[src/rtl/boot_loader.sv]
// rtl/boot_loader.sv - boot-time image loader for instruction and data BRAMs
module boot_loader #(
  parameter int ADDR_WIDTH = 10,
  parameter int DATA_WIDTH = 32,
  parameter int I_DEPTH    = 256,
  parameter int D_DEPTH    = 256
) (
  input  logic                  clk,
  input  logic                  rst,
  input  logic                  start,
  input  logic                  s_valid,
  input  logic [DATA_WIDTH-1:0] s_data,
  output logic                  s_ready,
  output logic [ADDR_WIDTH-1:0] i_w_addr,
  output logic [DATA_WIDTH-1:0] i_w_dat,
  output logic                  i_w_enb,
  output logic [ADDR_WIDTH-1:0] ld_d_w_addr,
  output logic [DATA_WIDTH-1:0] ld_d_w_dat,
  output logic                  ld_d_w_enb,
  output logic                  d_bram_init_done,
  output logic                  pc_stall,
  output logic                  busy,
  output logic                  error,
  output logic                  done
);

  localparam int CW = ADDR_WIDTH - 2;
  localparam logic [16:0] I_MAX = 17'(I_DEPTH);
  localparam logic [16:0] D_MAX = 17'(D_DEPTH);

  typedef enum logic [2:0] {
    ST_IDLE, ST_HEADER, ST_LOAD_I, ST_LOAD_D, ST_FLUSH, ST_RUN, ST_ERROR
  } state_t;

  state_t                state_q, state_d;
  logic [CW-1:0]         cnt_q, cnt_d;
  logic [15:0]           n_i_q, n_i_d, n_d_q, n_d_d;
  logic                  i_enb_q, i_enb_d, d_enb_q, d_enb_d, done_q, done_d;
  logic [ADDR_WIDTH-1:0] i_addr_q, i_addr_d, d_addr_q, d_addr_d;
  logic [DATA_WIDTH-1:0] i_dat_q, i_dat_d, d_dat_q, d_dat_d;

  logic        accept;
  logic [15:0] hdr_i, hdr_d, cnt_ext;

  assign accept  = s_valid && s_ready;
  assign hdr_i   = s_data[31:16];
  assign hdr_d   = s_data[15:0];
  assign cnt_ext = 16'(cnt_q);

  always_ff @(posedge clk) begin
    if (!rst) begin
      state_q  <= ST_IDLE;
      cnt_q    <= '0;
      n_i_q    <= '0;
      n_d_q    <= '0;
      i_enb_q  <= 1'b0;
      d_enb_q  <= 1'b0;
      done_q   <= 1'b0;
      i_addr_q <= '0;
      d_addr_q <= '0;
      i_dat_q  <= '0;
      d_dat_q  <= '0;
    end else begin
      state_q  <= state_d;
      cnt_q    <= cnt_d;
      n_i_q    <= n_i_d;
      n_d_q    <= n_d_d;
      i_enb_q  <= i_enb_d;
      d_enb_q  <= d_enb_d;
      done_q   <= done_d;
      i_addr_q <= i_addr_d;
      d_addr_q <= d_addr_d;
      i_dat_q  <= i_dat_d;
      d_dat_q  <= d_dat_d;
    end
  end

  always_comb begin
    state_d  = state_q;
    cnt_d    = cnt_q;
    n_i_d    = n_i_q;
    n_d_d    = n_d_q;
    i_enb_d  = 1'b0;
    d_enb_d  = 1'b0;
    done_d   = 1'b0;
    i_addr_d = i_addr_q;
    d_addr_d = d_addr_q;
    i_dat_d  = i_dat_q;
    d_dat_d  = d_dat_q;
    case (state_q)
      ST_IDLE: if (start) state_d = ST_HEADER;
      ST_HEADER: if (accept) begin
        n_i_d = hdr_i;
        n_d_d = hdr_d;
        cnt_d = '0;
        if (hdr_i == 16'd0 || {1'b0, hdr_i} > I_MAX || {1'b0, hdr_d} > D_MAX)
          state_d = ST_ERROR;
        else
          state_d = ST_LOAD_I;
      end
      ST_LOAD_I: if (accept) begin
        i_enb_d  = 1'b1;
        i_addr_d = {cnt_q, 2'b00};
        i_dat_d  = s_data;
        if (cnt_ext == n_i_q - 16'd1) begin
          cnt_d   = '0;
          state_d = (n_d_q != 16'd0) ? ST_LOAD_D : ST_FLUSH;
        end else begin
          cnt_d = cnt_q + 1'b1;
        end
      end
      ST_LOAD_D: if (accept) begin
        d_enb_d  = 1'b1;
        d_addr_d = {cnt_q, 2'b00};
        d_dat_d  = s_data;
        if (cnt_ext == n_d_q - 16'd1) begin
          cnt_d   = '0;
          state_d = ST_FLUSH;
        end else begin
          cnt_d = cnt_q + 1'b1;
        end
      end
      ST_FLUSH: begin
        state_d = ST_RUN;
        done_d  = 1'b1;
      end
      ST_RUN, ST_ERROR: if (start) state_d = ST_HEADER;
      default: state_d = ST_IDLE;
    endcase
  end

  // In RUN, start hands the data port back to the loader combinationally.
  always_comb begin
    s_ready          = 1'b0;
    busy             = 1'b0;
    error            = 1'b0;
    pc_stall         = 1'b1;
    d_bram_init_done = 1'b0;
    case (state_q)
      ST_HEADER, ST_LOAD_I, ST_LOAD_D: begin
        s_ready = 1'b1;
        busy    = 1'b1;
      end
      ST_FLUSH: busy = 1'b1;
      ST_RUN: begin
        pc_stall         = start;
        d_bram_init_done = !start;
      end
      ST_ERROR: error = 1'b1;
      default: ;
    endcase
  end

  assign i_w_enb     = i_enb_q;
  assign i_w_addr    = i_addr_q;
  assign i_w_dat     = i_dat_q;
  assign ld_d_w_enb  = d_enb_q;
  assign ld_d_w_addr = d_addr_q;
  assign ld_d_w_dat  = d_dat_q;
  assign done        = done_q;

endmodule

[config.mk]
export PLATFORM = ihp-sg13g2
export DESIGN_NAME = boot_loader
export DESIGN_NICKNAME = d
export VERILOG_FILES = /design/src/rtl/boot_loader.sv
export SDC_FILE = /design/constraint.sdc
export NUM_CORES = 1
export LEC_CHECK = 0
export CAP_MARGIN = 20
export CELL_PAD_IN_SITES_DETAIL_PLACEMENT = 0
export CELL_PAD_IN_SITES_GLOBAL_PLACEMENT = 1
export CORE_UTILIZATION = 42
export DETAILED_ROUTE_END_ITERATION = 10
export DONT_BUFFER_PORTS = 1
export HOLD_SLACK_MARGIN = 0.06
export PLACE_DENSITY_LB_ADDON = 0.12
export SLEW_MARGIN = 20
export SYNTH_ARGS = -nofsm -noshare
export SYNTH_HDL_FRONTEND = slang
export SYNTH_SLANG_ARGS = --single-unit
[constraint.sdc]
create_clock -name clk -period 1.5 [get_ports clk]
set_input_delay 0.15 -clock clk [delete_from_list [all_inputs] [get_ports clk]]
set_output_delay 0.15 -clock clk [all_outputs]
set_load 0.02 [all_outputs]
[ihp-sg13g2_excerpts/config.mk]
# Excerpt of ihp-sg13g2/config.mk
# The design's config.mk overrides what is set with ?=.
export DONT_USE_CELLS += \
sg13g2_lgcp_1 \
sg13g2_sighold \
sg13g2_slgcp_1 \
sg13g2_dfrbp_2
export IO_PLACER_V ?= Metal2
export IO_PLACER_H ?= Metal3
export CORE_MARGIN ?= 17.5
export PLACE_DENSITY ?= 0.65
export MIN_ROUTING_LAYER    ?= Metal2
export MAX_ROUTING_LAYER    ?= Metal5
[ihp-sg13g2_excerpts/tech.lef]
# Excerpt of ihp-sg13g2/lef/sg13g2_tech.lef
LAYER Metal2
  TYPE ROUTING ;
  DIRECTION VERTICAL ;
  PITCH 0.48 ;
  WIDTH 0.20 ;
END Metal2
LAYER Metal3
  TYPE ROUTING ;
  DIRECTION HORIZONTAL ;
  PITCH 0.42 ;
  WIDTH 0.20 ;
END Metal3
LAYER Metal4
  TYPE ROUTING ;
  DIRECTION VERTICAL ;
  PITCH 0.48 ;
  WIDTH 0.20 ;
END Metal4
LAYER Metal5
  TYPE ROUTING ;
  DIRECTION HORIZONTAL ;
  PITCH 0.42 ;
  WIDTH 0.20 ;
END Metal5
# Excerpt of ihp-sg13g2/lef/sg13g2_stdcell.lef
SITE CoreSite
  CLASS CORE ;
  SIZE 0.48 BY 3.78 ;
END CoreSite
[ihp-sg13g2_excerpts/setRC.tcl]
# Excerpt of ihp-sg13g2/setRC.tcl
# Resistance in kohm and capacitance in pF, per um of wire. Final timing uses extracted values instead.
set_layer_rc -layer Metal2 -resistance 2.53519E-03 -capacitance 1.69121E-04
set_layer_rc -layer Metal3 -resistance 1.54329E-03 -capacitance 1.82832E-04
set_layer_rc -layer Metal4 -resistance 6.31424E-04 -capacitance 1.66454E-04
set_layer_rc -layer Metal5 -resistance 6.84051E-04 -capacitance 8.57431E-05
set_wire_rc -signal -resistance 2.07259E-03 -capacitance 1.73072E-04
set_wire_rc -clock -resistance 2.48603E-03 -capacitance 1.44812E-04
[ihp-sg13g2_excerpts/cells.lib]
/* Parts of the Liberty data used for synthesis and timing (excerpt, values as in the source). It
   holds, for a selection of cell families, the type with the most total area after synthesis of run
   1. It also covers part of the worst setup path after layout of run 1. Delay tables are given for
   some arcs of that path, cut to the rows and columns near its slews and loads. Other cells,
   attributes and tables are omitted. */
/* ihp-sg13g2/lib/sg13g2_stdcell_typ_1p20V_25C.lib */
library (sg13g2_stdcell_typ_1p20V_25C) {
  delay_model : table_lookup;
  capacitive_load_unit (1,pf);
  leakage_power_unit : "1pW";
  time_unit : "1ns";
  voltage_unit : "1V";
  nom_temperature : 25;
  nom_voltage : 1.2;
  operating_conditions (sg13g2_stdcell_typ_1p20V_25C) {
    process : 1;
    temperature : 25;
    voltage : 1.2;
  }
  lu_table_template (TIMING_DELAY_7x7ds1) {
    variable_1 : input_net_transition;
    variable_2 : total_output_net_capacitance;
  }
  cell (sg13g2_a21oi_1) {
    area : 9.072;
    cell_leakage_power : 114.477;
    pin (Y) {
      direction : "output";
      function : "!((A1*A2)+B1)";
    }
    pin (A1) {
      direction : "input";
      capacitance : 0.00301392;
      rise_capacitance : 0.00298592;
      fall_capacitance : 0.00304192;
    }
    pin (A2) {
      direction : "input";
      capacitance : 0.00304949;
      rise_capacitance : 0.00309582;
      fall_capacitance : 0.00300316;
    }
    pin (B1) {
      direction : "input";
      capacitance : 0.00287829;
      rise_capacitance : 0.0029488;
      fall_capacitance : 0.00280779;
    }
  }
  cell (sg13g2_a21oi_2) {
    area : 14.5152;
    pin (Y) {
      direction : "output";
      function : "!((A1*A2)+B1)";
      timing () {
        related_pin : "A1";
        timing_sense : negative_unate;
        timing_type : combinational;
        cell_fall (TIMING_DELAY_7x7ds1) {
          index_1 ("0.0186, 0.0966, 0.174");
          index_2 ("0.001, 0.0468");
          values ( \
            "0.0360945, 0.133629", \
            "0.0637239, 0.17566", \
            "0.0806653, 0.212489" \
          );
        }
      }
    }
    pin (A1) {
      direction : "input";
      capacitance : 0.00581304;
      rise_capacitance : 0.00575811;
      fall_capacitance : 0.00586796;
    }
    pin (A2) {
      direction : "input";
      capacitance : 0.00608028;
      rise_capacitance : 0.00617136;
      fall_capacitance : 0.0059892;
    }
    pin (B1) {
      direction : "input";
      capacitance : 0.00564011;
      rise_capacitance : 0.00578165;
      fall_capacitance : 0.00549856;
    }
  }
  cell (sg13g2_dfrbpq_1) {
    area : 48.9888;
    cell_leakage_power : 510.516;
    pin (Q) {
      direction : "output";
      function : "IQ";
      timing () {
        related_pin : "CLK";
        timing_sense : non_unate;
        timing_type : rising_edge;
        cell_fall (TIMING_DELAY_7x7ds1) {
          index_1 ("0.0186, 0.0966");
          index_2 ("0.001, 0.0234");
          values ( \
            "0.154285, 0.209118", \
            "0.191894, 0.246853" \
          );
        }
      }
    }
    pin (CLK) {
      direction : "input";
      capacitance : 0.00276968;
      rise_capacitance : 0.00296935;
      fall_capacitance : 0.00253673;
    }
    pin (D) {
      direction : "input";
      capacitance : 0.00141962;
      rise_capacitance : 0.00140953;
      fall_capacitance : 0.00142972;
    }
    pin (RESET_B) {
      direction : "input";
      capacitance : 0.00508666;
      rise_capacitance : 0.00509659;
      fall_capacitance : 0.00507838;
    }
    ff (IQ,IQN) {
      clear : "RESET_B'";
      clocked_on : "CLK";
      next_state : "D";
    }
  }
  cell (sg13g2_mux2_1) {
    area : 18.144;
    cell_leakage_power : 246.339;
    pin (X) {
      direction : "output";
      function : "(!S*A0)+(S*A1)";
      timing () {
        related_pin : "A1";
        timing_sense : positive_unate;
        timing_type : combinational;
        cell_rise (TIMING_DELAY_7x7ds1) {
          index_1 ("0.0966, 0.174, 0.3294");
          index_2 ("0.001, 0.0234");
          values ( \
            "0.10688, 0.181721", \
            "0.128941, 0.206308", \
            "0.160148, 0.242939" \
          );
        }
      }
    }
    pin (A0) {
      direction : "input";
      capacitance : 0.00278055;
      rise_capacitance : 0.00282301;
      fall_capacitance : 0.00273808;
    }
    pin (A1) {
      direction : "input";
      capacitance : 0.00288461;
      rise_capacitance : 0.0029269;
      fall_capacitance : 0.00284232;
    }
    pin (S) {
      direction : "input";
      capacitance : 0.00505031;
      rise_capacitance : 0.00509659;
      fall_capacitance : 0.00500403;
    }
  }
  cell (sg13g2_nand2_1) {
    area : 7.2576;
    cell_leakage_power : 81.2456;
    pin (Y) {
      direction : "output";
      function : "!(A*B)";
    }
    pin (A) {
      direction : "input";
      capacitance : 0.00288593;
      rise_capacitance : 0.00292764;
      fall_capacitance : 0.00284422;
    }
    pin (B) {
      direction : "input";
      capacitance : 0.00297812;
      rise_capacitance : 0.00309603;
      fall_capacitance : 0.0028602;
    }
  }
  cell (sg13g2_nor3_1) {
    area : 9.072;
    pin (Y) {
      direction : "output";
      function : "!(A+B+C)";
      timing () {
        related_pin : "B";
        timing_sense : negative_unate;
        timing_type : combinational;
        cell_fall (TIMING_DELAY_7x7ds1) {
          index_1 ("0.0966, 0.174, 0.3294, 0.6408");
          index_2 ("0.001, 0.0234, 0.039");
          values ( \
            "0.0555303, 0.123415, 0.159222", \
            "0.071386, 0.158705, 0.200644", \
            "0.0924749, 0.211859, 0.265388", \
            "0.12004, 0.28928, 0.362413" \
          );
        }
      }
    }
    pin (A) {
      direction : "input";
      capacitance : 0.00301098;
      rise_capacitance : 0.00297013;
      fall_capacitance : 0.00305182;
    }
    pin (B) {
      direction : "input";
      capacitance : 0.00302226;
      rise_capacitance : 0.00301265;
      fall_capacitance : 0.00303188;
    }
    pin (C) {
      direction : "input";
      capacitance : 0.00289876;
      rise_capacitance : 0.00297618;
      fall_capacitance : 0.00282134;
    }
  }
  cell (sg13g2_nor3_2) {
    area : 16.3296;
    pin (Y) {
      direction : "output";
      function : "!(A+B+C)";
      timing () {
        related_pin : "A";
        timing_sense : negative_unate;
        timing_type : combinational;
        cell_rise (TIMING_DELAY_7x7ds1) {
          index_1 ("0.0186, 0.0966, 0.174");
          index_2 ("0.001, 0.0468");
          values ( \
            "0.0698204, 0.274513", \
            "0.0948904, 0.301871", \
            "0.109775, 0.323608" \
          );
        }
      }
    }
    pin (A) {
      direction : "input";
      capacitance : 0.00575969;
      rise_capacitance : 0.00569391;
      fall_capacitance : 0.00582547;
    }
    pin (B) {
      direction : "input";
      capacitance : 0.0057518;
      rise_capacitance : 0.00575015;
      fall_capacitance : 0.00575344;
    }
    pin (C) {
      direction : "input";
      capacitance : 0.00557185;
      rise_capacitance : 0.00574315;
      fall_capacitance : 0.00540054;
    }
  }
  cell (sg13g2_o21ai_1) {
    area : 9.072;
    cell_leakage_power : 126.64;
    pin (Y) {
      direction : "output";
      function : "!((A1+A2)*B1)";
    }
    pin (A1) {
      direction : "input";
      capacitance : 0.00337155;
      rise_capacitance : 0.00346418;
      fall_capacitance : 0.00327892;
    }
    pin (A2) {
      direction : "input";
      capacitance : 0.0033406;
      rise_capacitance : 0.00352754;
      fall_capacitance : 0.00315366;
    }
    pin (B1) {
      direction : "input";
      capacitance : 0.00320963;
      rise_capacitance : 0.00329962;
      fall_capacitance : 0.00311964;
    }
  }
  cell (sg13g2_or4_1) {
    area : 14.5152;
    pin (X) {
      direction : "output";
      function : "(A+B+C+D)";
      timing () {
        related_pin : "B";
        timing_sense : positive_unate;
        timing_type : combinational;
        cell_fall (TIMING_DELAY_7x7ds1) {
          index_1 ("0.0186, 0.0966, 0.174");
          index_2 ("0.001, 0.0234, 0.039");
          values ( \
            "0.181325, 0.268258, 0.309495", \
            "0.207851, 0.294941, 0.336359", \
            "0.227657, 0.315357, 0.35701" \
          );
        }
      }
    }
    pin (A) {
      direction : "input";
      capacitance : 0.00258785;
      rise_capacitance : 0.00260102;
      fall_capacitance : 0.00257468;
    }
    pin (B) {
      direction : "input";
      capacitance : 0.00249715;
      rise_capacitance : 0.00253225;
      fall_capacitance : 0.00246206;
    }
    pin (C) {
      direction : "input";
      capacitance : 0.00246439;
      rise_capacitance : 0.00251537;
      fall_capacitance : 0.00241342;
    }
    pin (D) {
      direction : "input";
      capacitance : 0.00238229;
      rise_capacitance : 0.00248657;
      fall_capacitance : 0.00227801;
    }
  }
}
After elaboration in Yosys (flattened, before gate mapping)
Index checks and enable logic that the tools add are counted.
{"block": "word_totals", "register_bits": 126, "latch_bits": 0, "ramBits": 0, "rom_bits": 0, "output_inout_bits": 92, "mem_count": 0}
{"block": "classes", "n_addsub": 3, "mul": 0, "div": 0, "magnitude_cmp": 2, "n_eq_ne": 14, "shifts": 0, "n_mux": 22, "bitwise_logic": 0, "n_reduce_logical": 18}
{"op": "2-to-1 mux 8 bit", "n": 5}
{"op": "== test 8 x 16 -> 1 bit", "n": 2}
{"op": "> comparator 16 x 9 -> 1 bit (second input constant)", "n": 2}
{"op": "subtractor 16 x 1 -> 16 bit (second input constant)", "n": 2}
{"op": "2-to-1 mux 3 bit", "n": 8}
{"op": "one-hot mux 8 bit (3 select lines)", "n": 1}
{"op": "logical NOT 16 bit", "n": 1}
{"op": "nonzero test 16 bit", "n": 1}
{"op": "one-hot mux 3 bit (5 select lines)", "n": 1}
{"op": "!= test 2 bit (second input constant)", "n": 5}
{"op": "AND reduction 2 bit", "n": 5}
{"op": "== test 3 bit (second input constant)", "n": 3}
{"op": "adder 8 x 1 -> 8 bit (second input constant)", "n": 1}
{"op": "2-to-1 mux 1 bit", "n": 7}
{"op": "== test 3 x 2 -> 1 bit (second input constant)", "n": 2}
{"op": "AND reduction 6 bit", "n": 1}
{"op": "OR reduction 3 bit", "n": 2}
{"op": "AND reduction 4 bit", "n": 1}
{"op": "OR reduction 4 bit", "n": 1}
{"op": "== test 3 x 1 -> 1 bit (second input constant)", "n": 1}
{"op": "logical NOT 3 bit", "n": 1}
{"op": "nonzero test 3 bit", "n": 1}
{"op": "logical OR 1 bit", "n": 2}
{"op": "!= test 2 x 1 -> 1 bit (second input constant)", "n": 1}
{"op": "2 further kinds", "n": 2}

Depth between registers and ports, before layout
Gate-level depths: netlist of run 1.
{"block": "logic_depth", "ltp_word": 6, "mapped_depth": 9, "ltp_nobuf": 7}

Worst setup path before layout of run 1
OpenSTA, ideal clock, no wires.
{"block": "synth_path", "path_type": "register -> register", "start": "reg n_i_q[0]", "end": "reg state_q[0]", "arrival_time_ns": 1.261, "t_required_ns": 1.373, "slack_ns": 0.112, "stages_incl_launch_ff": 9, "period_less_slack_ns": 1.388, "cell_sequence": "dfrbpq_1 buf_8 nor4_2 xnor2_1 a221oi_1 nor4_2 a21oi_2 or4_1 a21oi_1"}
{"block": "synth_via", "elab_chain_cells": 4}
{"element": "start, declared", "line": "37", "source": "logic [15:0] n_i_q, n_i_d, n_d_q, n_d_d;"}
{"element": "start signal, assigned", "line": "66", "source": "n_i_q <= n_i_d;"}
{"element": "subtractor 16 x 1 -> 16 bit", "line": "105", "source": "if (cnt_ext == n_i_q - 16'd1) begin"}
{"element": "== test 8 x 16 -> 1 bit", "line": "105"}
{"element": "!= test 2 bit (no line)"}
{"element": "AND reduction 6 bit (no line)"}
{"element": "end signal, assigned", "line": "64", "source": "state_q <= state_d;"}
{"element": "end, declared", "line": "35", "source": "state_t state_q, state_d;"}
Every way passes these cells.
A chain may end at the register's enable or synchronous reset.

Worst setup path in the final report of run 1
{"block": "layout_path", "start": "reg n_d_q[1]", "end": "reg cnt_q[6]"}
{"block": "layout_via", "elab_chain_cells": 5}
{"element": "start, declared", "line": "37"}
{"element": "start signal, assigned", "line": "67", "source": "n_d_q <= n_d_d;"}
{"element": "subtractor 16 x 1 -> 16 bit", "line": "116", "source": "if (cnt_ext == n_d_q - 16'd1) begin"}
{"element": "== test 8 x 16 -> 1 bit", "line": "116"}
{"element": "2-to-1 mux 8 bit", "line": "116"}
{"element": "2-to-1 mux 8 bit", "line": "112", "source": "ST_LOAD_D: if (accept) begin"}
{"element": "one-hot mux 8 bit (3 select lines)", "line": "90", "source": "case (state_q)"}
{"element": "end signal, assigned", "line": "65", "source": "cnt_q <= cnt_d;"}
{"element": "end, declared", "line": "36", "source": "logic [CW-1:0] cnt_q, cnt_d;"}
Every way passes these cells. The select of a mux whose other input is x is not followed.

The excerpt's cells in the synthesized netlist of run 1
{"lib_cell": "dfrbpq_1", "n": 126, "total_area_um2": 6172.6}
{"lib_cell": "a21oi_1", "n": 91, "total_area_um2": 825.6}
{"lib_cell": "mux2_1", "n": 36, "total_area_um2": 653.2}
{"lib_cell": "nand2_1", "n": 89, "total_area_um2": 645.9}
{"lib_cell": "o21ai_1", "n": 50, "total_area_um2": 453.6}
{"lib_cell": "nor3_1", "n": 15, "total_area_um2": 136.1}
{"lib_cell": "a21oi_2", "n": 2, "total_area_um2": 29.0}
{"lib_cell": "or4_1", "n": 2, "total_area_um2": 29.0}
{"lib_cell": "nor3_2", "n": 1, "total_area_um2": 16.3}
{"lib_cell": "other types (29)", "n": 249, "total_area_um2": 2411.2}
{"lib_cell": "total", "n": 661, "total_area_um2": 11372.5}

Cell delays on the worst setup path of the routed design of run 1
Loads are pin plus wire capacitance. Wire resistance can move a delay away from a plain table lookup.
{"block": "layout_launch", "path_type": "register -> register", "launch_clock_arrival_ns": 0.3664}
{"lib_cell": "dfrbpq_1", "pins": "CLK->Q", "edges": "rise->fall", "input_wire_delay_ns": 0.0000, "input_transition_ns": 0.0235, "fanout": 3, "output_load_pF": 0.0156, "arc_delay_ns": 0.1922}
{"lib_cell": "or4_1", "pins": "B->X", "edges": "fall->fall", "input_wire_delay_ns": 0.0002, "input_transition_ns": 0.0559, "fanout": 2, "output_load_pF": 0.0131, "arc_delay_ns": 0.2410}
{"lib_cell": "nor4_1", "pins": "D->Y", "edges": "fall->rise", "input_wire_delay_ns": 0.0002, "input_transition_ns": 0.0739, "fanout": 2, "output_load_pF": 0.0102, "arc_delay_ns": 0.2001}
{"lib_cell": "mux2_1", "pins": "A1->X", "edges": "rise->rise", "input_wire_delay_ns": 0.0001, "input_transition_ns": 0.2253, "fanout": 1, "output_load_pF": 0.0036, "arc_delay_ns": 0.1485}
{"lib_cell": "a21o_1", "pins": "A2->X", "edges": "rise->rise", "input_wire_delay_ns": 0.0000, "input_transition_ns": 0.0429, "fanout": 2, "output_load_pF": 0.0103, "arc_delay_ns": 0.1244}
{"lib_cell": "a21oi_2", "pins": "A1->Y", "edges": "rise->fall", "input_wire_delay_ns": 0.0001, "input_transition_ns": 0.0557, "fanout": 4, "output_load_pF": 0.0203, "arc_delay_ns": 0.0932}
{"lib_cell": "nor3_2", "pins": "A->Y", "edges": "fall->rise", "input_wire_delay_ns": 0.0003, "input_transition_ns": 0.0792, "fanout": 6, "output_load_pF": 0.0263, "arc_delay_ns": 0.2031}
{"lib_cell": "nor3_1", "pins": "B->Y", "edges": "rise->fall", "input_wire_delay_ns": 0.0004, "input_transition_ns": 0.1973, "fanout": 1, "output_load_pF": 0.0036, "arc_delay_ns": 0.0852}
{"block": "layout_path_end", "arrival_time_ns": 1.6555, "t_required_ns": 1.7417, "slack_ns": 0.0862}

==> results.md, run 1 <==
- Max Fclk: between 700 and 800 MHz
- DRC Markers: 0
- Clk buf depth: 3
- CTS root buffer: buf_8
- Pin count of the biggest net entering global routing: 36
- Total die area: roughly 40000 µm²
- Htree depth: 5
- Filler Cells Inserted: roughly 1.5k
- 1st-pass router iterations: 4
- Metal2 WL: roughly 13 mm
- Max-Slew Margin vs Limit: about 90%
- Area Growth Syn to Fin: 28.88%
- CP Capture Type: register
- CTS buffer count: slightly below 50
- FF/Latch Area: about 6200 µm²
- Post-synthesis sequential area ratio: a little over half
- Unique masters post-synth: 38
- Synthesis-stage register bit count: roughly 130
- Total Wirelength: 27.38 mm
- Worst-Skew Late Latency: roughly 0.37 ns
- Wire per inst: approximately 30 µm
- Nets: 946
- Maxcap violations: 0
- Final Skew: roughly 0.0056 ns
- Final Max Slew Viols: 0
- RSZ-0062 raised after global routing: false
- Non-filler cells, final: 910
- Die Ht: around 200 µm
- ANT cells: 0
- Setup CP Type: reg -> reg
- Reg2reg end: cnt_q[6]
- Setup Total Neg Slack: 0 ns
- Hold Violations, Final: 0
- Post-synth top cells: dfrbpq_1, a21oi_1, nand2_1
- Synthesis Warnings: 1
- Synth Cell Area: 11370 µm²
- Switching Share: between 20% and 30%
- First-pass GRT wire length: roughly 41 mm
- Tmin final: about 1.4 ns
- Fraction of layout cells with a size suffix above 1: a little under a tenth
- Die width: between 150 and 200 µm
- Top FF cell, synth: dfrbpq_1
- Area contributors post-synth: dfrbpq_1, a21oi_1, mux2_1
- Hold depth: 4
- Worst Reg-to-Reg Cells: 7
- Pwr dens: about 750 nW/µm²
- Failing checks: fanout limit
- Area leader, netlist: dfrbpq_1
- DR iter-0 viols: ~220
- Hpwl dp: 19.55 mm
- Pre-CTS setup slack: 0.04643 ns
- Switching power: around 2400 µW
- Initial Util: 42.62%
- Core ar.: 26680 µm²
- Reg2reg setup slack: between 0.08 and 0.09 ns
- Final setup viols: 0
- Routed vias: approximately 5.3k
- Post-Place Cells: approximately 810
- Tap cells: 0
- Leakage: between 0.8 and 0.9 µW
- Seq pwr share: 46.7%
- GPL Wtd Cong: 0.5252
- Least-Margin Pin Slew: 0.2732 ns
- GRT Overall Usage: just over 9%
- I/O pins: ~130
- Logic pwr share: 13.2%
- Worst flop-to-flop path startpoint: n_d_q[1]
- Port Buf Inserts: 0
- Site Rows: 43
- Syn Area/Cell: 17.21 µm²
- Area occupied by multi-input gates: ~4600 µm²
- Initial antenna violation count: 0
- DRT antenna net count: 0
- Setup crit end: cnt_q[6]
- Setup ws final: ~0.086 ns
- Vias per inst: between 5 and 6
- Metal3 WL: 13.54 mm
- Critical path fanouts, max: 6
- DR WL Metal4: approximately 540 µm
- Final Cycle Share: 94.25%
- Synth top area share: between 50% and 60%
- Clk slew on worst S/H paths: about 0.020 ns
- WP data arrival: roughly 1.7 ns
- Vias in the first global route: 5490
- Hold_ws: 0.2105 ns
- Run status: complete, but fails checks
- Mapped Cells: ~660
- HP Class: in -> reg
- Crit path from: n_d_q[1]
- CTS sink cnt: between 100 and 150
- Worst EP required: 1.74 ns
- TritonCTS clock tree: done
- Gr ovfl total: 0
- Clock share of power: 40.1%
- Worst hold start: start
- Max-fanout violation count: 1
- Count leader, synth: dfrbpq_1
- Maximum vdd drop: around 11000 µV
- Int Pwr: ~8700 µW
- Startpoint Class: register
-- placed cells by master, fill, tap and decap left out, types with 2 or more instances in the layout --
cell type      synthesis  routed
o21ai_1               50      50
a21o_1                 5       5
or4_1                  2       2
a22oi_1                3       3
buf_8                  5      33
nor4_1                15      14
nand3b_1               3       3
nor2_1                24      23
nand3_1               43      43
mux2_1                36      36
dfrbpq_1             126     121
inv_1                 12      14
nor3_1                15      13
nand2_1               89      88
xnor2_1               15      15
nor2_2                 1       2
tielo                  1       4
buf_16                 0      16
buf_1                 53      79
inv_2                  2       2
nand4_1                7       7
dlygate4sd3_1          0      39
and2_1                33      33
xor2_1                 6       6
nor2b_1                2       2
buf_2                  0      10
nor3_2                 1       3
tiehi                  1     126
a21oi_1               91      91
nor4_2                 3       4
buf_4                  1       2
a21oi_2                2       2
dfrbpq_2               0       5
nand2b_1               6       6
-- critical path, stage by stage, from the launching register on --
cell      delay (ns)
dfrbpq_1        0.19
or4_1           0.24
nor4_1          0.20
mux2_1          0.15
a21o_1          0.12
a21oi_2         0.09
nor3_2          0.20
nor3_1          0.09
-- power by group through the flow --
| stage | Clock, µW | Sequential [µW] | Combinational [µW] |
|---|---|---|---|
| after global placement | 0 | 5180 | 1280 |
| after floorplan | 0 | 5110 | 1030 |
| after detailed placement | 0 | 5190 | 1300 |
| after global routing | 4670 | 5190 | 1600 |
| after CTS | 4490 | 5160 | 1400 |
| final | 4440 | 5160 | 1460 |
-- flip-flops by register name, summed over array words and instances, names as in the netlist --
| signal | count |
|---|---|
| ld_d_w_dat | 32 |
| ld_d_w_enb | 1 |
| ld_d_w_addr | 8 |
| n_d_q | 16 |
| n_i_q | 16 |
| i_w_dat | 32 |
| i_w_addr | 8 |
| done | 1 |
| cnt_q | 8 |
| state_q | 3 |
| i_w_enb | 1 |
-- repair_timing --
| item | 4_1_cts | 5_1_grt |
|---|---|---|
| setup buffers | 0 | 3 |
| gates resized for setup | 2 | 12 |
| pin swaps | 0 | 11 |
| endpoints found under the setup margin | 2 | 12 |
| hold buffers | 39 | 0 |
| endpoints found under the hold margin | 103 | 0 |
-- stage by stage --
| step | cell area (µm²) | utilization [%] | power [µW] |
|---|---|---|---|
| floorplan | 12300 | - | 6144 |
| global placement | 12390 | 46.45 | 6464 |
| detailed placement | 12390 | 46.45 | 6492 |
| CTS | 14540 | 54.50 | 11050 |
| global route | 14660 | 54.93 | 11460 |
| finish | 14660 | 54.93 | 11060 |
-- routing by layer --
metal   vias to the layer above  share of wire, %  track usage [%]
Metal4                        0               2.0                0
Metal1                     2762                 -                -
Metal3                       78                49            16.58
Metal5                        -                 0                0
Metal2                     2462                49            20.71
-- cells by family after synthesis --
family	after synthesis	synth area share (%)
mux	36	5.744
xor+xnor	21	2.680
buf+inv	74	5.377
simple gates	250	19.32
compound gates	152	12.48
flops	126	54.28
other cells	2	0.1276
-- worst min path at each step --
stage	end	slack, ns
global route	state_q[2]	0.19
detailed placement	i_w_dat[10]	0.25
finish	state_q[0]	0.21
global placement	i_w_dat[10]	0.25
floorplan	ld_d_w_dat[0]	0.26
CTS	state_q[0]	0.19
-- area by class of cell --
type	instances	area share [%]
clock inverters	2	0.07428
inverters	14	0.5447
multi-input cells	459	31.43
tie cells	130	6.437
flip-flops and latches	126	42.18
repair buffers	130	9.074
clock buffers	49	10.26
No activity file was read; power rests on OpenSTA's default activity.
==> run 2: changes to the inputs <==
- CTS_BUF_LIST: not set -> sg13g2_buf_8
==> run 2 against run 1 <==
  * Sequential power about the same
  * Count of clock-buffer cells in the layout unchanged
  * Hold slack worse by 0.12 ns
  * The flow still finishes with violations (fanout limit)
  * Non-clock buffer count down 3
  * Largest cell class unchanged
  * Register-to-register slack about the same
==> results.md, run 2 (synthesized netlist as in run 1, its figures left out) <==
- Run status: complete, but fails checks
- Failing checks: fanout limit
- Nets: 943 (-0.32%)
- Leakage: 0.8494 µW (+1.6%)
- Max Fclk: 712.5 MHz (+0.73%)
- DRC Markers: 0 (unchanged)
- Worst Reg-to-Reg Cells: 7 (unchanged)
- FF/Latch Area: 6180 µm² (about the same)
- Total Wirelength: 27.34 mm (-0.15%)
- Hold Violations, Final: 0 (unchanged)
- CTS root buffer: buf_8
- Final Max Slew Viols: 0 (unchanged)
- Commonest non-fill, non-tap cells in the layout: tiehi, dfrbpq_1, a21oi_1
- Final setup viols: 0 (unchanged)
- Commonest non-fill, non-tap cell in the layout: tiehi
- DRT antenna net count: 0 (unchanged)
- Hpwl dp: 19.55 mm (unchanged)
- I/O pins: 128 (unchanged)
- Max-fanout violation count: 1 (unchanged)
- Pwr dens: 711.5 nW/µm² (-5.7%)
- Final Skew: 0.006374 ns (+0.0007543 ns)
- Port Buf Inserts: 0 (unchanged)
- Area Growth Syn to Fin: 25.18%
- 1st-pass router iterations: 4 (unchanged)
- Tmin final: 1.404 ns (-0.01020 ns)
- Vias per inst: 5.786 (-0.69%)
- Core ar.: 26680 µm² (unchanged)
- DR iter-0 viols: 203 (-7.3%)
- Setup Total Neg Slack: 0 ns (unchanged)
- Tap cells: 0 (unchanged)
- CTS buffer count: 49 (unchanged)
- Maximum vdd drop: 12870 µV (+17%)
- Die Ht: 199.6 µm (unchanged)
- Initial antenna violation count: 0 (unchanged)
- Startpoint Class: register
- Clk buf depth: 3 (unchanged)
- HP Class: in -> reg
- GRT Overall Usage: 9.199% (-0.047 points)
- CP Capture Type: register
- Total die area: 39820 µm² (unchanged)
- Filler Cells Inserted: 1514 (+2.4%)
- Critical path fanouts, max: 6 (unchanged)
- Gr ovfl total: 0 (unchanged)
- Area occupied by multi-input gates: 4589 µm² (-0.39%)
- Setup ws final: 0.09641 ns (+0.01020 ns)
- Die width: 199.6 µm (unchanged)
- Routed vias: 5248 (-1.0%)
- First-pass GRT wire length: 40.51 mm (-0.16%)
- ANT cells: 0 (unchanged)
- GPL Wtd Cong: 0.5252 (unchanged)
- Wire per inst: 30.14 µm (+0.18%)
- Initial Util: 42.62% (unchanged)
- Htree depth: 5 (unchanged)
- Fraction of layout cells with a size suffix above 1: 8.820% (-0.30 points)
- Final Cycle Share: 93.57% (-0.68 points)
- Worst-Skew Late Latency: 0.30 ns (-0.07 ns)
- CTS sink cnt: 126 (unchanged)
- Pre-CTS setup slack: 0.04643 ns (unchanged)
- Least-Margin Pin Slew: 0.4308 ns (+0.1576 ns)
- Worst EP required: 1.68 ns (-0.06 ns)
- Hold depth: 4 (unchanged)
- Vias in the first global route: 5484 (-0.11%)
- Clk slew on worst S/H paths: 0.02 ns (about the same)
- TritonCTS clock tree: done
- Max-Slew Margin vs Limit: 82.82% (-6.3 points)
- Setup CP Type: reg -> reg
- Maxcap violations: 0 (unchanged)
- Site Rows: 43 (unchanged)
- Pin count of the biggest net entering global routing: 34 (-5.6%)
- WP data arrival: 1.58 ns (-0.08 ns)
- Final Util: 53.35% (-1.6 points)
==> run 2: cell types whose count changed in the layout (fill, tap and decap cells not counted), sizes merged <==
cell,change
dlygate4sd3,-3
==> run 2: final timing paths <==
check	slack, ns	start	endpoint
worst max-delay path	0.1	n_i_q[0]	state_q[0]
worst min-delay path	0.09	s_valid	state_q[2]
worst max register to register	0.1	n_i_q[0]	state_q[0]
worst min register to register	0.30	n_d_q[11]	n_d_q[11]
==> run 2: what timing repair did <==
action | in CTS | in global routing
pin swaps | 0 | 11
setup buffers | 0 | 3
setup endpoints to repair | 2 | 11
gates resized for setup | 1 | 9
endpoints found under the hold margin | 102 | 0
hold buffers | 36 | 0
==> run 2: worst max-delay path, cell delays in order, from the launching register on <==
cell and delay (ns):
dfrbpq_1 0.22, or3_2 0.21, nor4_1 0.14, xnor2_1 0.12
nor4_2 0.17, a21oi_2 0.12, or4_1 0.22, a21oi_1 0.07
==> run 2: power by group <==
| part | switching, µW | internal, µW | total [µW] |
|---|---|---|---|
| Combinational | 853 | 597 | 1450 |
| Sequential | 220 | 4930 | 5150 |
| Clock | 1140 | 2390 | 3530 |
==> run 2: area by class of cell <==
| type | instances | area share, % |
|---|---|---|
| multi-input combinational | 459 | 32.23 |
| inverter | 14 | 0.5608 |
| timing repair buffer | 127 | 8.973 |
| clock inverter | 2 | 0.07647 |
| sequential | 126 | 43.41 |
| clock buffer | 49 | 8.119 |
| tie | 130 | 6.628 |
==> run 2: layer usage <==
| layer | wire [µm] | vias to the layer above | global-route usage [%] |
|---|---|---|---|
| Metal1 | - | 2745 | - |
| Metal2 | 13420 | 2451 | 20.38 |
| Metal3 | 13600 | 52 | 16.68 |
| Metal4 | 312 | 0 | 0 |
| Metal5 | 0 | - | 0 |
==> run 2: stage by stage <==
step           instances  total power, µW  cell area (µm²)  hold slack [ns]
6_report             907            10130            14240          0.08785
5_1_grt              907            10520            14240          0.06776
4_1_cts              899            10130            14150          0.06592
3_5_place_dp         812             6492            12390           0.2520
3_3_place_gp         812             6464            12390           0.2529
2_1_floorplan        789             6144            12300           0.2558
==> run 3: changes to the inputs <==
- CORE_ASPECT_RATIO: not set -> 0.9
- CTS_CLUSTER_SIZE: not set -> 4
- SLEW_MARGIN: 20 -> 0
==> run 3 against run 2 <==
  * The run still ends with fanout limit unresolved
  * Sequential share of layout area is 0.26 points lower
  * Wire length rose by 1.3%
  * Non-clock buffer count unchanged
  * Highest routed layer unchanged
  * Total power up 0.26%
  * Largest cell class unchanged
  * Critical endpoint is now error
==> results.md, run 3 (synthesized netlist as in run 1, its figures left out) <==
- Htree depth: 5 (unchanged)
- Vias in the first global route: 5520 (+0.66%)
- Leakage: 0.8113 µW (-4.5%)
- Tmin final: 1.415 ns (+0.01172 ns)
- CTS buffer count: 49 (unchanged)
- Maximum vdd drop: 10680 µV (-17%)
- Clk buf depth: 3 (unchanged)
- DRT antenna net count: 0 (unchanged)
- Pin count of the biggest net entering global routing: 34 (unchanged)
- WP data arrival: 1.27 ns (-0.31 ns)
- 1st-pass router iterations: 4 (unchanged)
- Pwr dens: 709.0 nW/µm² (-0.35%)
- Commonest non-fill, non-tap cells in the layout: tiehi, dfrbpq_1, a21oi_1
- Core ar.: 26130 µm² (-2.1%)
- CP Capture Type: output pin
- GPL Wtd Cong: 0.5205 (-0.89%)
- Total Wirelength: 27.68 mm (+1.3%)
- I/O pins: 128 (unchanged)
- Initial antenna violation count: 0 (unchanged)
- Total die area: 39840 µm² (about the same)
- Worst Reg-to-Reg Cells: 7 (unchanged)
- Wire per inst: 30.52 µm (+1.3%)
- Area Growth Syn to Fin: 25.94%
- Startpoint Class: register
- Hold depth: 4 (unchanged)
- DR iter-0 viols: 182 (-10%)
- Fraction of layout cells with a size suffix above 1: 9.041% (+0.22 points)
- Final Skew: 0.005133 ns (-0.001241 ns)
- Die Ht: 191.1 µm (-4.2%)
- Max Fclk: 706.6 MHz (-0.83%)
- Max-fanout violation count: 1 (unchanged)
- HP Class: in -> reg
- Commonest non-fill, non-tap cell in the layout: tiehi
- Run status: complete, but fails checks
- CTS sink cnt: 126 (unchanged)
- CTS root buffer: buf_8
- Setup CP Type: reg -> out
- Final Util: 54.82% (+1.5 points)
- TritonCTS clock tree: done
- Hold Violations, Final: 0 (unchanged)
- Maxcap violations: 0 (unchanged)
- Final Cell Area: 14320 µm² (+0.61%)
- Routed vias: 5187 (-1.2%)
- Final Cycle Share: 94.35% (+0.78 points)
- Area occupied by multi-input gates: 4614 µm² (+0.55%)
- Worst-Skew Late Latency: 0.30 ns (about the same)
- Critical path fanouts, max: 6 (unchanged)
- Worst EP required: 1.35 ns (-0.33 ns)
- First-pass GRT wire length: 41.16 mm (+1.6%)
- Filler Cells Inserted: 1467 (-3.1%)
- ANT cells: 0 (unchanged)
- Vias per inst: 5.719 (-1.2%)
- Final setup viols: 0 (unchanged)
- Tap cells: 0 (unchanged)
- Nets: 943 (unchanged)
- GRT Overall Usage: 9.302% (+0.10 points)
- Clk slew on worst S/H paths: 0.02 ns (about the same)
- FF/Latch Area: 6180 µm² (unchanged)
- Die width: 208.5 µm (+4.5%)
- RSZ-0062 raised after global routing: true
- Port Buf Inserts: 0 (unchanged)
- Site Rows: 40 (-7.0%)
- Max-Slew Margin vs Limit: 89.85% (+7.0 points)
- Hpwl dp: 20.13 mm (+2.9%)
- Reg2reg setup slack: 0.09 ns (about the same)
- Failing checks: fanout limit
- DRC Markers: 0 (unchanged)
- Cell area after placement: 12400 µm² (about the same)
- Initial Util: 43.53% (+0.91 points)
- Least-Margin Pin Slew: 0.2545 ns (-0.1763 ns)
- Gr ovfl total: 0 (unchanged)
- Final Max Slew Viols: 0 (unchanged)
[run 3: changes by cell type in the layout (fill, tap and decap cells not counted), moves of 2 or more]
| cell | delta |
|---|---|
| nor3_1 | -2 |
| buf_2 | -6 |
| nor3_2 | +2 |
| dlygate4sd3_1 | +2 |
| buf_4 | +3 |
| buf_8 | +2 |
[run 3: critical path, cell delays in order, from the launching register on]
cell,delay [ns]
dfrbpq_1,0.20
buf_1,0.15
buf_1,0.17
inv_1,0.14
nor3_2,0.14
buf_1,0.16
[run 3: worst paths after layout]
path / start / endpoint
setup / recovery: state_q[2] / error
hold / removal: s_valid / state_q[2]
setup reg to reg: state_q[1] / i_w_dat[7]
hold reg to reg: n_d_q[11] / n_d_q[11]
[run 3: layout make-up]
cell class	instances	area share [%]
Timing Repair Buffer	127	9.349
Sequential cell	126	43.15
Inverter	14	0.5574
Clock inverter	2	0.07601
Clock buffer	49	8.069
Multi-Input combinational cell	459	32.21
Tie cell	130	6.587
[run 3: routing by layer]
layer   vias up  global-route usage (%)  wire (µm)
Metal1     2749                       -          -
Metal2     2341                   21.30      13820
Metal3       97                   16.26      13020
Metal4        0                 0.04399        834
Metal5        -                       0          0
[run 3: what timing repair did]
item	4_1_cts	5_1_grt
gates resized for setup	0	11
endpoints found under the hold margin	102	0
pin swaps	1	7
setup buffers	1	3
setup endpoints to repair	7	14
hold buffers	38	0
[run 3: power by group]
part	switching, µW	internal (µW)
Clock	1120	2390
Sequential	215	4930
Combinational	880	625
Total	2210	7940
[run 3: through the flow]
stage	hold slack, ns	TNS (ns)	std cells	worst slack (ns)	total power [µW]
floorplan	0.2558	0	789	0.1123	6144
finish	0.09282	0	907	0.08469	10160
CTS	0.06492	0	899	0.02233	10140
global route	0.08881	-0.03184	907	-0.01614	10540
detailed placement	0.2548	-0.07644	809	-0.01575	6524
global placement	0.2552	0	809	0.02406	6490
